## config.mk

```make
export PLATFORM = asap7
export DESIGN_NAME = adder_share_scheduler
export DESIGN_NICKNAME = d
export VERILOG_FILES = /design/src/rtl/adder_share_scheduler_pkg.sv /design/src/rtl/adder_share_scheduler_shared_adder_stage.sv /design/src/rtl/adder_share_scheduler.sv
export SDC_FILE = /design/constraint.sdc
export NUM_CORES = 1
export LEC_CHECK = 0
export ABC_AREA = 1
export BUFFER_PORTS_ARGS = -buffer_cell BUFx2_ASAP7_75t_R
export CORE_UTILIZATION = 54
export CORNER = TC
export CTS_BUF_LIST = BUFx8_ASAP7_75t_R BUFx16f_ASAP7_75t_R
export DETAILED_ROUTE_END_ITERATION = 8
export PLACE_DENSITY = 0.86
export RECOVER_POWER = 50
export SYNTH_ARGS = -nofsm -noshare
export SYNTH_HDL_FRONTEND = slang
export SYNTH_SLANG_ARGS = --single-unit
```

## constraint.sdc

```tcl
# times in ps, capacitances in fF
create_clock -name clock -period 1510 [get_ports clock]
set_clock_uncertainty 20 [all_clocks]
set_input_delay 151 -clock clock [delete_from_list [all_inputs] [get_ports clock]]
set_output_delay 151 -clock clock [all_outputs]
set_load 1 [all_outputs]
```

## src/rtl/adder_share_scheduler_pkg.sv

```systemverilog
// Shared definitions for the single-adder (A+B)+(C+D) scheduler: state encoding
// and the position of each operand inside a packed operand bus.
package adder_share_scheduler_pkg;

    typedef enum logic [2:0] {
        STATE_IDLE      = 3'd0,
        STATE_SUM_LEFT  = 3'd1,
        STATE_SUM_RIGHT = 3'd2,
        STATE_SUM_FINAL = 3'd3,
        STATE_DONE      = 3'd4
    } schedState_t;

    // Slot index of each operand; slot k occupies bits [(k+1)*N-1 : k*N].
    localparam int OPERAND_A = 0;
    localparam int OPERAND_B = 1;
    localparam int OPERAND_C = 2;
    localparam int OPERAND_D = 3;
    localparam int OPERAND_COUNT = 4;

endpackage

```

## src/rtl/adder_share_scheduler_shared_adder_stage.sv

```systemverilog
// Combinational numberOfBits-wide adder; the carry-out is kept separate from
// the wrapped sum so the scheduler can accumulate it as an overflow flag.
module shared_adder_stage #(
    parameter int numberOfBits = 8
) (
    input  logic [numberOfBits-1:0] addendA,
    input  logic [numberOfBits-1:0] addendB,
    output logic [numberOfBits-1:0] sum,
    output logic                    carryOut
);

    assign {carryOut, sum} = {1'b0, addendA} + {1'b0, addendB};

endmodule

```

## src/rtl/adder_share_scheduler.sv

```systemverilog
// Two requesters share one adder: each transaction computes (A+B)+(C+D) over
// three cycles, with round-robin arbitration and a registered handshake.
module adder_share_scheduler
    import adder_share_scheduler_pkg::*;
#(
    parameter int numberOfBits = 8
) (
    input  logic                                    clock,
    input  logic                                    reset,
    input  logic                                    request0,
    input  logic                                    request1,
    input  logic [OPERAND_COUNT*numberOfBits-1:0]   operands0,
    input  logic [OPERAND_COUNT*numberOfBits-1:0]   operands1,
    output logic [1:0]                              grant,
    output logic                                    busy,
    output logic                                    resultValid,
    output logic                                    resultOwner,
    output logic [numberOfBits-1:0]                 result,
    output logic                                    overflow
);

    schedState_t                               state;
    logic [OPERAND_COUNT*numberOfBits-1:0]     operandReg;
    logic [numberOfBits-1:0]                   leftSum;
    logic [numberOfBits-1:0]                   rightSum;
    logic                                      owner;
    logic                                      lastServed;
    logic                                      carryAcc;

    logic [numberOfBits-1:0]                   operandA;
    logic [numberOfBits-1:0]                   operandB;
    logic [numberOfBits-1:0]                   operandC;
    logic [numberOfBits-1:0]                   operandD;

    logic [numberOfBits-1:0]                   addendA;
    logic [numberOfBits-1:0]                   addendB;
    logic [numberOfBits-1:0]                   adderSum;
    logic                                      adderCarry;

    logic                                      pickValid;
    logic                                      pickOwner;

    assign operandA = operandReg[OPERAND_A*numberOfBits +: numberOfBits];
    assign operandB = operandReg[OPERAND_B*numberOfBits +: numberOfBits];
    assign operandC = operandReg[OPERAND_C*numberOfBits +: numberOfBits];
    assign operandD = operandReg[OPERAND_D*numberOfBits +: numberOfBits];

    // Round-robin: on a tie the requester that was not served last wins.
    always_comb begin
        pickValid = request0 | request1;
        pickOwner = 1'b0;
        if (request0 && request1) begin
            pickOwner = ~lastServed;
        end else if (request1) begin
            pickOwner = 1'b1;
        end
    end

    // The single adder's inputs are steered by which phase the FSM is in.
    always_comb begin
        addendA = '0;
        addendB = '0;
        unique case (state)
            STATE_SUM_LEFT: begin
                addendA = operandA;
                addendB = operandB;
            end
            STATE_SUM_RIGHT: begin
                addendA = operandC;
                addendB = operandD;
            end
            STATE_SUM_FINAL: begin
                addendA = leftSum;
                addendB = rightSum;
            end
            default: begin
                addendA = '0;
                addendB = '0;
            end
        endcase
    end

    shared_adder_stage #(
        .numberOfBits(numberOfBits)
    ) sharedAdder (
        .addendA (addendA),
        .addendB (addendB),
        .sum     (adderSum),
        .carryOut(adderCarry)
    );

    always_ff @(posedge clock or posedge reset) begin
        if (reset) begin
            state       <= STATE_IDLE;
            operandReg  <= '0;
            leftSum     <= '0;
            rightSum    <= '0;
            owner       <= 1'b0;
            lastServed  <= 1'b1;
            carryAcc    <= 1'b0;
            grant       <= 2'b00;
            busy        <= 1'b0;
            resultValid <= 1'b0;
            resultOwner <= 1'b0;
            result      <= '0;
            overflow    <= 1'b0;
        end else begin
            unique case (state)
                STATE_IDLE: begin
                    if (pickValid) begin
                        operandReg <= pickOwner ? operands1 : operands0;
                        owner      <= pickOwner;
                        lastServed <= pickOwner;
                        grant      <= pickOwner ? 2'b10 : 2'b01;
                        carryAcc   <= 1'b0;
                        busy       <= 1'b1;
                        state      <= STATE_SUM_LEFT;
                    end
                end
                STATE_SUM_LEFT: begin
                    leftSum  <= adderSum;
                    carryAcc <= carryAcc | adderCarry;
                    grant    <= 2'b00;
                    state    <= STATE_SUM_RIGHT;
                end
                STATE_SUM_RIGHT: begin
                    rightSum <= adderSum;
                    carryAcc <= carryAcc | adderCarry;
                    state    <= STATE_SUM_FINAL;
                end
                STATE_SUM_FINAL: begin
                    result      <= adderSum;
                    overflow    <= carryAcc | adderCarry;
                    resultOwner <= owner;
                    resultValid <= 1'b1;
                    state       <= STATE_DONE;
                end
                STATE_DONE: begin
                    // Arbitration waits for IDLE so grants stay 5 cycles apart.
                    resultValid <= 1'b0;
                    busy        <= 1'b0;
                    state       <= STATE_IDLE;
                end
                default: begin
                    grant       <= 2'b00;
                    busy        <= 1'b0;
                    resultValid <= 1'b0;
                    state       <= STATE_IDLE;
                end
            endcase
        end
    end

endmodule
```

==> results.cfg, run 1 <==
[run_status]
status = finished, final reports clean

[floorplanning]
core_area_um2 = 106.9
fp-row-count = 38
io_pins = 82
start_util_pct = 55.26
die_area_um2 = 155.3
die_y_um = 12.46
die_w_um = 12.46

[clock_network]
clkSinkCount = 68
cts_tree = built
ctsHoldBuffers = 0
clockBufferDepth = 2
worstSkewPairLatency_ps = 54
cts_root_buf = BUFx8
htreeDepth = 3
cts.clk_slew.worst_paths_ps = 14
cts_setup_buffers = 0
numCtsBuffers = 9
cts.repair.resized = 0

[worst_setup_path]
criticalPathCategory = flip-flop to flip-flop
critPathLaunchType = flip-flop
end_kind = flip-flop
rrSetupSlack_ps = 828
cp_max_fo = 24
rr_startpoint = state[2]$_DFFE_PP0P_
reg2reg_depth = 13
timing.rr.end = result[5]$_DFFE_PP0P_
worstPathArrival_ps = 695
cp.required_ps = 1523

[timing]
worst_pin_slew_ps = 288.9
slew_viol_final = 0
hold_viol_final = 0
min_period_ps = 682.1
whs_ps = 38.38
rsz0062_at_grt = false
setup_viol = 0
fin_ws_ps = 827.9
finalCritPeriodShare_pct = 45.17
relSlewSlack_pct = 9.725
clock.fmax_mhz = 1466
tns_ps = 0

[route]
totalWireLength_mm = 1.107
drc = 0
drt_iter0_drc = 80
firstDrtPassIters = 4
ant_nets = 0
avgViaCountPerCell = 6.316
num_vias = 4143
wire_per_inst_um = 1.688

[run]
drv_cap = 0

[synthesis]
syn_avg_cell_area_um2 = 0.1349
yosysWarnings = 1
ys_ff_latch = 68
synth_common_cells = 85 x AO21x1, 77 x INVx1, 68 x DFFASRHQNx1
synthFlopType = DFFASRHQNx1
synthCells = 438
yosysMostFrequentCell = AO21x1
syn_area_um2 = 59.09
synthTopCellsByArea = DFFASRHQNx1 44%, AO21x1 13%, OA21x2 6.2%
ys_types = 29
seq_area_frac_synth_pct = 43.62
async_reset_ff_share_pct = 100.0
yosysTopAreaCell = DFFASRHQNx1
synth_top_area_share_pct = 43.62

[final_layout]
finalNetCount = 646
drive_gt1_share_pct = 28.45
diodes = 0
fin_util_pct = 65.38
synthToLayoutAreaGrowth_pct = 18.31

[grt]
grt_pass1_wl_mm = 1.849
grt_max_degree = 69
grt_use_total_pct = 9.376
grt_pass1_vias = 3961
overflow = 0

[placement]
hpwl_um = 882.8
gp_congestion = 0.5895
post-place-ws_ps = 909.1
port_buffers = 81

[power]
ir_worst_vdd_uv = 1964
p_leak_nw = 45.34
power_density_nw_per_um2 = 5689

[worst_hold_path]
whs_path_depth = 1
hp-start = grant[0]$_DFFE_PP0P_
hold_class = flip-flop to flip-flop
holdPathEnd = grant[0]$_DFFE_PP0P_
==> per-stage QoR <==
| stage | power [mW] | cell area (um^2) | instances |
|---|---|---|---|
| detailed placement | 0.3576 | 68.09 | 641 |
| global placement | 0.3528 | 68.09 | 641 |
| finish | 0.3977 | 69.91 | 656 |
| global route | 0.4136 | 69.91 | 656 |
| CTS | 0.3988 | 70.10 | 656 |
| floorplan | 0.3356 | 62.02 | 505 |
==> where the power goes <==
part | total (mW) | internal [mW] | switching [mW]
Combinational | 0.249 | 0.111 | 0.138
Sequential | 0.107 | 0.0938 | 0.0136
Clock | 0.0413 | 0.0231 | 0.0182
==> per-layer routing <==
layer	wire length [um]	share of wire, %	global-route usage (%)
M3	535	48	18.05
M2	384	35	21.73
M4	152	14	3.848
M5	34	3.1	2.761
M6	0	0	0
M7	0	0	0
==> cell type report <==
| type | instances | area, um^2 |
|---|---|---|
| inverter | 78 | 3.455 |
| tap | 76 | 2.216 |
| timing repair buffer | 82 | 5.978 |
| clock buffer | 10 | 1.750 |
| tie | 68 | 2.974 |
| sequential | 68 | 25.78 |
| multi-input combinational | 269 | 27.50 |
| clock inverter | 5 | 0.2624 |
| fill | 553 | 37.02 |
==> worst max path at each step <==
stage | start | end | slack [ps]
final | state[2]$_DFFE_PP0P_ | result[5]$_DFFE_PP0P_ | 828
after detailed placement | state[2]$_DFFE_PP0P_ | leftSum[5]$_DFFE_PP0P_ | 909
after floorplan | state[0]$_DFFE_PP0P_ | leftSum[5]$_DFFE_PP0P_ | 1012
after CTS | state[2]$_DFFE_PP0P_ | leftSum[5]$_DFFE_PP0P_ | 907
after global routing | state[2]$_DFFE_PP0P_ | result[5]$_DFFE_PP0P_ | 798
after global placement | state[2]$_DFFE_PP0P_ | result[5]$_DFFE_PP0P_ | 921
==> critical path, cell delays in order, from the launching register on <==
cell,delay (ps)
DFFASRHQNx1,93
NAND2x1,52
NOR2x1,103
INVx1,114
NOR2x1,24
AO221x1,40
FAx1,24
INVx1,27
FAx1,37
AOI21x1,26
OAI21x1,21
XOR2x2,36
NAND2x1,12
OA21x2,27
==> state kept, by name, summed over array words and instances (netlist names) <==
signal,count
result,8
overflow,1
lastServed,1
owner,1
carryAcc,1
resultOwner,1
leftSum,8
rightSum,8
grant,2
busy,1
operandReg,32
resultValid,1
state,3
==> cell families (layout without fill, tap and decap cells) <==
kind of cell / after synthesis / after routing / synth area share [%]
DFF: 68 / 68 / 43.62
and+or+nand+nor: 102 / 102 / 17.37
buffers and inverters: 100 / 175 / 9.474
other: 1 / 68 / 0.07402
AOI/OAI and AO/OA: 154 / 154 / 25.81
xor gates and xnor gates: 10 / 10 / 2.739
adders and majority gates: 3 / 3 / 0.9129
==> placed cells by master, fill, tap and decap left out <==
cell type and instances:
BUFx2 82, AND3x1 1, BUFx8 10, XOR2x2 7, INVx3 2, OA21x2 36, NAND3x1 2, NOR3x1 8
AOI21x1 12, AND2x2 16, NAND2x1 29, MAJx2 1, NAND3x2 1, INVx2 2, OR2x2 2, OR3x1 7
NAND2x2 3, TIEHIx1 68, XNOR2x2 2, XNOR2x1 1, INVx1 79, NOR2x2 1, FAx1 2, AO221x1 3
AOI22x1 7, DFFASRHQNx1 68, NOR2x1 32, AO21x1 85, OAI21x1 11
Note: power is estimated with default switching activity, not from simulation.
==> run 2: changes to the inputs <==
==> constraint.sdc (replaced) <==
# times in ps, capacitances in fF
create_clock -name clock -period 685 [get_ports clock]
set_clock_uncertainty 20 [all_clocks]
set_input_delay 68.5 -clock clock [delete_from_list [all_inputs] [get_ports clock]]
set_output_delay 68.5 -clock clock [all_outputs]
set_load 1 [all_outputs]
==> results.cfg, run 2 (synthesis gave the netlist of run 1 again) <==
[clock_network]
cts_root_buf = BUFx8
ctsHoldBuffers = 0
clockBufferDepth = 2
cts.repair.resized = 0
numCtsBuffers = 9
cts.clk_slew.worst_paths_ps = 15
cts_tree = built
cts_setup_buffers = 0
htreeDepth = 3
worstSkewPairLatency_ps = 53
clkSinkCount = 68

[floorplanning]
fp-row-count = 38
core_area_um2 = 106.9
die_y_um = 12.46
start_util_pct = 55.26
die_area_um2 = 155.3
io_pins = 82
die_w_um = 12.46

[timing]
rsz0062_at_grt = false
clock.fmax_mhz = 1755
worst_pin_slew_ps = 291.0
tns_ps = 0
min_period_ps = 569.8
setup_viol = 0
finalCritPeriodShare_pct = 83.18
relSlewSlack_pct = 9.055
slew_viol_final = 0
hold_viol_final = 0

[route]
wire_per_inst_um = 1.671
firstDrtPassIters = 4
ant_nets = 0
num_vias = 4065
drc = 0
avgViaCountPerCell = 6.168
drt_iter0_drc = 47
totalWireLength_mm = 1.101

[placement]
port_buffers = 81
placed_cells = 643
placed_cell_area_um2 = 68.26
gp_congestion = 0.5902
hpwl_um = 895.9

[final_layout]
mostFrequentLayoutCell = AO21x1
largest_reg_flops = 32
drive_gt1_share_pct = 29.50
top_register = operandReg
final_cell_mix = 85 x AO21x1, 82 x BUFx2, 78 x INVx1
fin_util_pct = 65.91
synthToLayoutAreaGrowth_pct = 19.27
diodes = 0
finalNetCount = 648
instances_no_fill = 659
fin_area_um2 = 70.48

[worst_setup_path]
critPathLaunchType = flip-flop
cp_max_fo = 22
end_kind = flip-flop
rrSetupSlack_ps = 115
cp.required_ps = 700
criticalPathCategory = flip-flop to flip-flop
worstPathArrival_ps = 584

[worst_hold_path]
hold_class = input pin to flip-flop

[grt]
use_m2_pct = 20.87
overflow = 0
grt_pass1_vias = 3884
m3_usage_pct = 17.47
grt_use_total_pct = 9.328
grt_pass1_wl_mm = 1.801
m4_usage_pct = 3.665
grt-busiest-layer = M2
grt_max_degree = 36

[power]
power_density_nw_per_um2 = 12550
p_leak_nw = 46.10
ir_worst_vdd_uv = 5171
power.total_mw = 0.8846

[run_status]
status = finished, final reports clean

[run]
drv_cap = 0
run 2: where the power goes:
group	total [mW]	leakage, nW	switching [mW]	internal (mW)
Combinational	0.549	31.0	0.304	0.245
Sequential	0.238	12.2	0.0307	0.207
Clock	0.0983	2.93	0.0419	0.0564
Total	0.885	46.1	0.376	0.508
run 2: layout make-up:
cell class	instances	area [um^2]
fillers	536	36.45
multi-input cells	269	27.67
flip-flops and latches	68	25.78
repair buffers	84	6.153
inverters	78	3.441
tie cells	68	2.974
well taps	76	2.216
clock buffers	11	1.925
clock inverters	5	0.3208
run 2: worst max-delay path, stage by stage (launching register included):
cell	delay, ps
DFFASRHQNx1	107
NAND2x2	52
NOR2x2	59
AND2x2	42
AO221x1	35
AND2x2	25
FAx1	21
INVx1	28
FAx1	37
AOI21x1	26
OAI21x1	21
XOR2x2	35
NAND2x1	12
OA21x2	26
run 2: path summary, 6_finish.rpt:
check | startpoint | cells after the start | endpoint
worst max-delay path | state[0]$_DFFE_PP0P_ | 13 | leftSum[5]$_DFFE_PP0P_
worst min-delay path | operands1[25] | 3 | operandReg[25]$_DFFE_PP0P_
worst max register to register | state[0]$_DFFE_PP0P_ | 13 | leftSum[5]$_DFFE_PP0P_
worst min register to register | grant[0]$_DFFE_PP0P_ | 1 | grant[0]$_DFFE_PP0P_
max in group asynchronous | reset | 3 | lastServed$_DFFE_PP1P_
min in group asynchronous | reset | 2 | resultOwner$_DFFE_PP0P_
run 2: metal layers:
layer | wire length (um) | share of wire (%)
M4 | 140 | 13
M3 | 523 | 48
M6 | 0 | 0
M7 | 0 | 0
M5 | 52 | 4.7
M2 | 385 | 35
run 2: metrics by stage:
step / hold slack, ps / setup slack [ps]
floorplan: 34.75 / 187.4
global route: 27.84 / 97.09
CTS: 27.77 / 117.5
finish: 30.30 / 115.2
detailed placement: 37.49 / 119.2
global placement: 37.08 / 128.2
==> run 3: changes to the inputs <==
==> constraint.sdc (replaced) <==
# times in ps, capacitances in fF
create_clock -name clock -period 565 [get_ports clock]
set_clock_uncertainty 20 [all_clocks]
set_input_delay 56.5 -clock clock [delete_from_list [all_inputs] [get_ports clock]]
set_output_delay 56.5 -clock clock [all_outputs]
set_load 1 [all_outputs]
==> results.cfg, run 3 (synthesis gave the netlist of run 1 again) <==
[run_status]
status = finished, final reports clean

[worst_setup_path]
cp_common_cell = FAx1
critPathLaunchType = flip-flop
end_kind = flip-flop
crit_family = compound AO/OA/AOI/OAI gates
cp_num_buf_inv = 2
cp.required_ps = 580
reg2reg_depth = 12
rr_startpoint = state[2]$_DFFE_PP0P_
cp_cell_sequence = NAND2x2 -> NOR2x2 -> BUFx3 -> AO221x1 -> FAx1 -> INVx1 -> FAx1 -> AOI21x1 -> OAI21x1 -> XOR2x2 -> NAND2x1 -> OA21x2
criticalPathCategory = flip-flop to flip-flop
worstPathArrival_ps = 525
rrSetupSlack_ps = 55
slowest_stage = DFFASRHQNx1
timing.rr.end = leftSum[5]$_DFFE_PP0P_
crit_path_max_incr_delay_ps = 97
cp_max_fo = 19

[timing]
slew_viol_final = 0
tns_ps = 0
setup_viol = 0
worst_pin_slew_ps = 312.6
clock.fmax_mhz = 1961
relSlewSlack_pct = 2.313
finalCritPeriodShare_pct = 90.28
rsz0062_at_grt = false
hold_viol_final = 0
min_period_ps = 510.1

[clock_network]
cts_root_buf = BUFx8
cts_tree = built
worstSkewPairLatency_ps = 54
cts.clk_slew.worst_paths_ps = 16
ctsHoldBuffers = 0
clkSinkCount = 68
clockBufferDepth = 2
numCtsBuffers = 9
cts_setup_buffers = 0
cts.repair.resized = 0
htreeDepth = 3

[power]
power_density_nw_per_um2 = 15130
ir_worst_vdd_uv = 5154
p_leak_nw = 46.55
power.total_mw = 1.071

[floorplanning]
io_pins = 82
fp-row-count = 38
die_area_um2 = 155.3
start_util_pct = 55.26
core_area_um2 = 106.9
die_w_um = 12.46
die_y_um = 12.46

[final_layout]
final_cell_mix = 85 x AO21x1, 82 x BUFx2, 79 x INVx1
mostFrequentLayoutCell = AO21x1
synthToLayoutAreaGrowth_pct = 19.81
finalNetCount = 653
n_fill_cell = 527
top_register = operandReg
fin_area_um2 = 70.80
diodes = 0
drive_gt1_share_pct = 29.93
largest_reg_flops = 32

[grt]
grt_use_total_pct = 9.302
grt_pass1_wl_mm = 1.818
grt_max_degree = 39
grt_pass1_vias = 3887
overflow = 0

[run]
drv_cap = 0

[placement]
hpwl_um = 896.6
placed_cell_area_um2 = 68.70
port_buffers = 81
gp_congestion = 0.5851

[worst_hold_path]
whs_path_depth = 3
hold_class = input pin to flip-flop
holdPathEnd = operandReg[0]$_DFFE_PP0P_
hp-start = operands1[0]

[route]
ant_nets = 0
avgViaCountPerCell = 6.239
num_vias = 4143
drt_iter0_drc = 100
firstDrtPassIters = 3
drc = 0
wire_per_inst_um = 1.669
totalWireLength_mm = 1.108
## run 3: cell count changes in the layout (fill, tap and decap cells not counted)
| cell | previous run | this run |
|---|---|---|
| BUFx3 | 2 | 7 |
| BUFx8 | 11 | 10 |
| INVx1 | 78 | 79 |
| INVx2 | 2 | 1 |
| INVx3 | 2 | 3 |
## run 3: cell type report
cell class	instances	area, um^2	area share (%)
clock buffers	10	1.750	2.471
clock inverters	6	0.3791	0.5354
inverters	78	3.441	4.860
multi-input cells	269	27.67	39.09
flip-flops and latches	68	25.78	36.41
well taps	76	2.216	3.130
tie cells	68	2.974	4.201
repair buffers	89	6.590	9.308
## run 3: power breakdown
part,internal (mW),switching (mW),total (mW)
clock,0.0630,0.0513,0.114
sequential,0.251,0.0338,0.285
combinational,0.301,0.371,0.673
total,0.615,0.456,1.07
## run 3: worst max-delay path by stage
stage	from	to	slack [ps]	depth (start not counted)
after CTS	state[2]$_DFFE_PP0P_	leftSum[5]$_DFFE_PP0P_	54	12
final	state[2]$_DFFE_PP0P_	leftSum[5]$_DFFE_PP0P_	55	12
after detailed placement	state[2]$_DFFE_PP0P_	leftSum[5]$_DFFE_PP0P_	57	12
after global placement	state[2]$_DFFE_PP0P_	result[5]$_DFFE_PP0P_	68	12
after floorplan	state[0]$_DFFE_PP0P_	leftSum[5]$_DFFE_PP0P_	67	15
after global routing	state[2]$_DFFE_PP0P_	leftSum[5]$_DFFE_PP0P_	34	12
## run 3: tightest hold or removal path, delay by kind of cell
kind                   cells  cell delay (ps)
buffers and inverters      1               15
AOI/OAI and AO/OA          2               35
## run 3: metrics by stage
stage | std cells | setup WS, ps | utilization (%) | hold slack, ps
3_5_place_dp | 648 | 56.82 | 64.25 | 38.19
6_report | 664 | 54.93 | 66.21 | 17.67
2_1_floorplan | 505 | 67.41 | - | 34.75
4_1_cts | 664 | 53.85 | 66.24 | 17.66
3_3_place_gp | 648 | 68.31 | 64.25 | 36.56
5_1_grt | 664 | 34.05 | 66.21 | 16.05
## run 3: layer usage
metal / vias up / wire, um / global-route usage (%) / share of wire (%)
M7: - / 0 / 0 / 0
M1: 1618 / - / - / -
M2: 2202 / 388 / 21.24 / 35
M5: 0 / 40 / 3.032 / 3.6
M4: 43 / 141 / 3.848 / 13
M6: 0 / 0 / 0 / 0
M3: 280 / 537 / 17.91 / 48
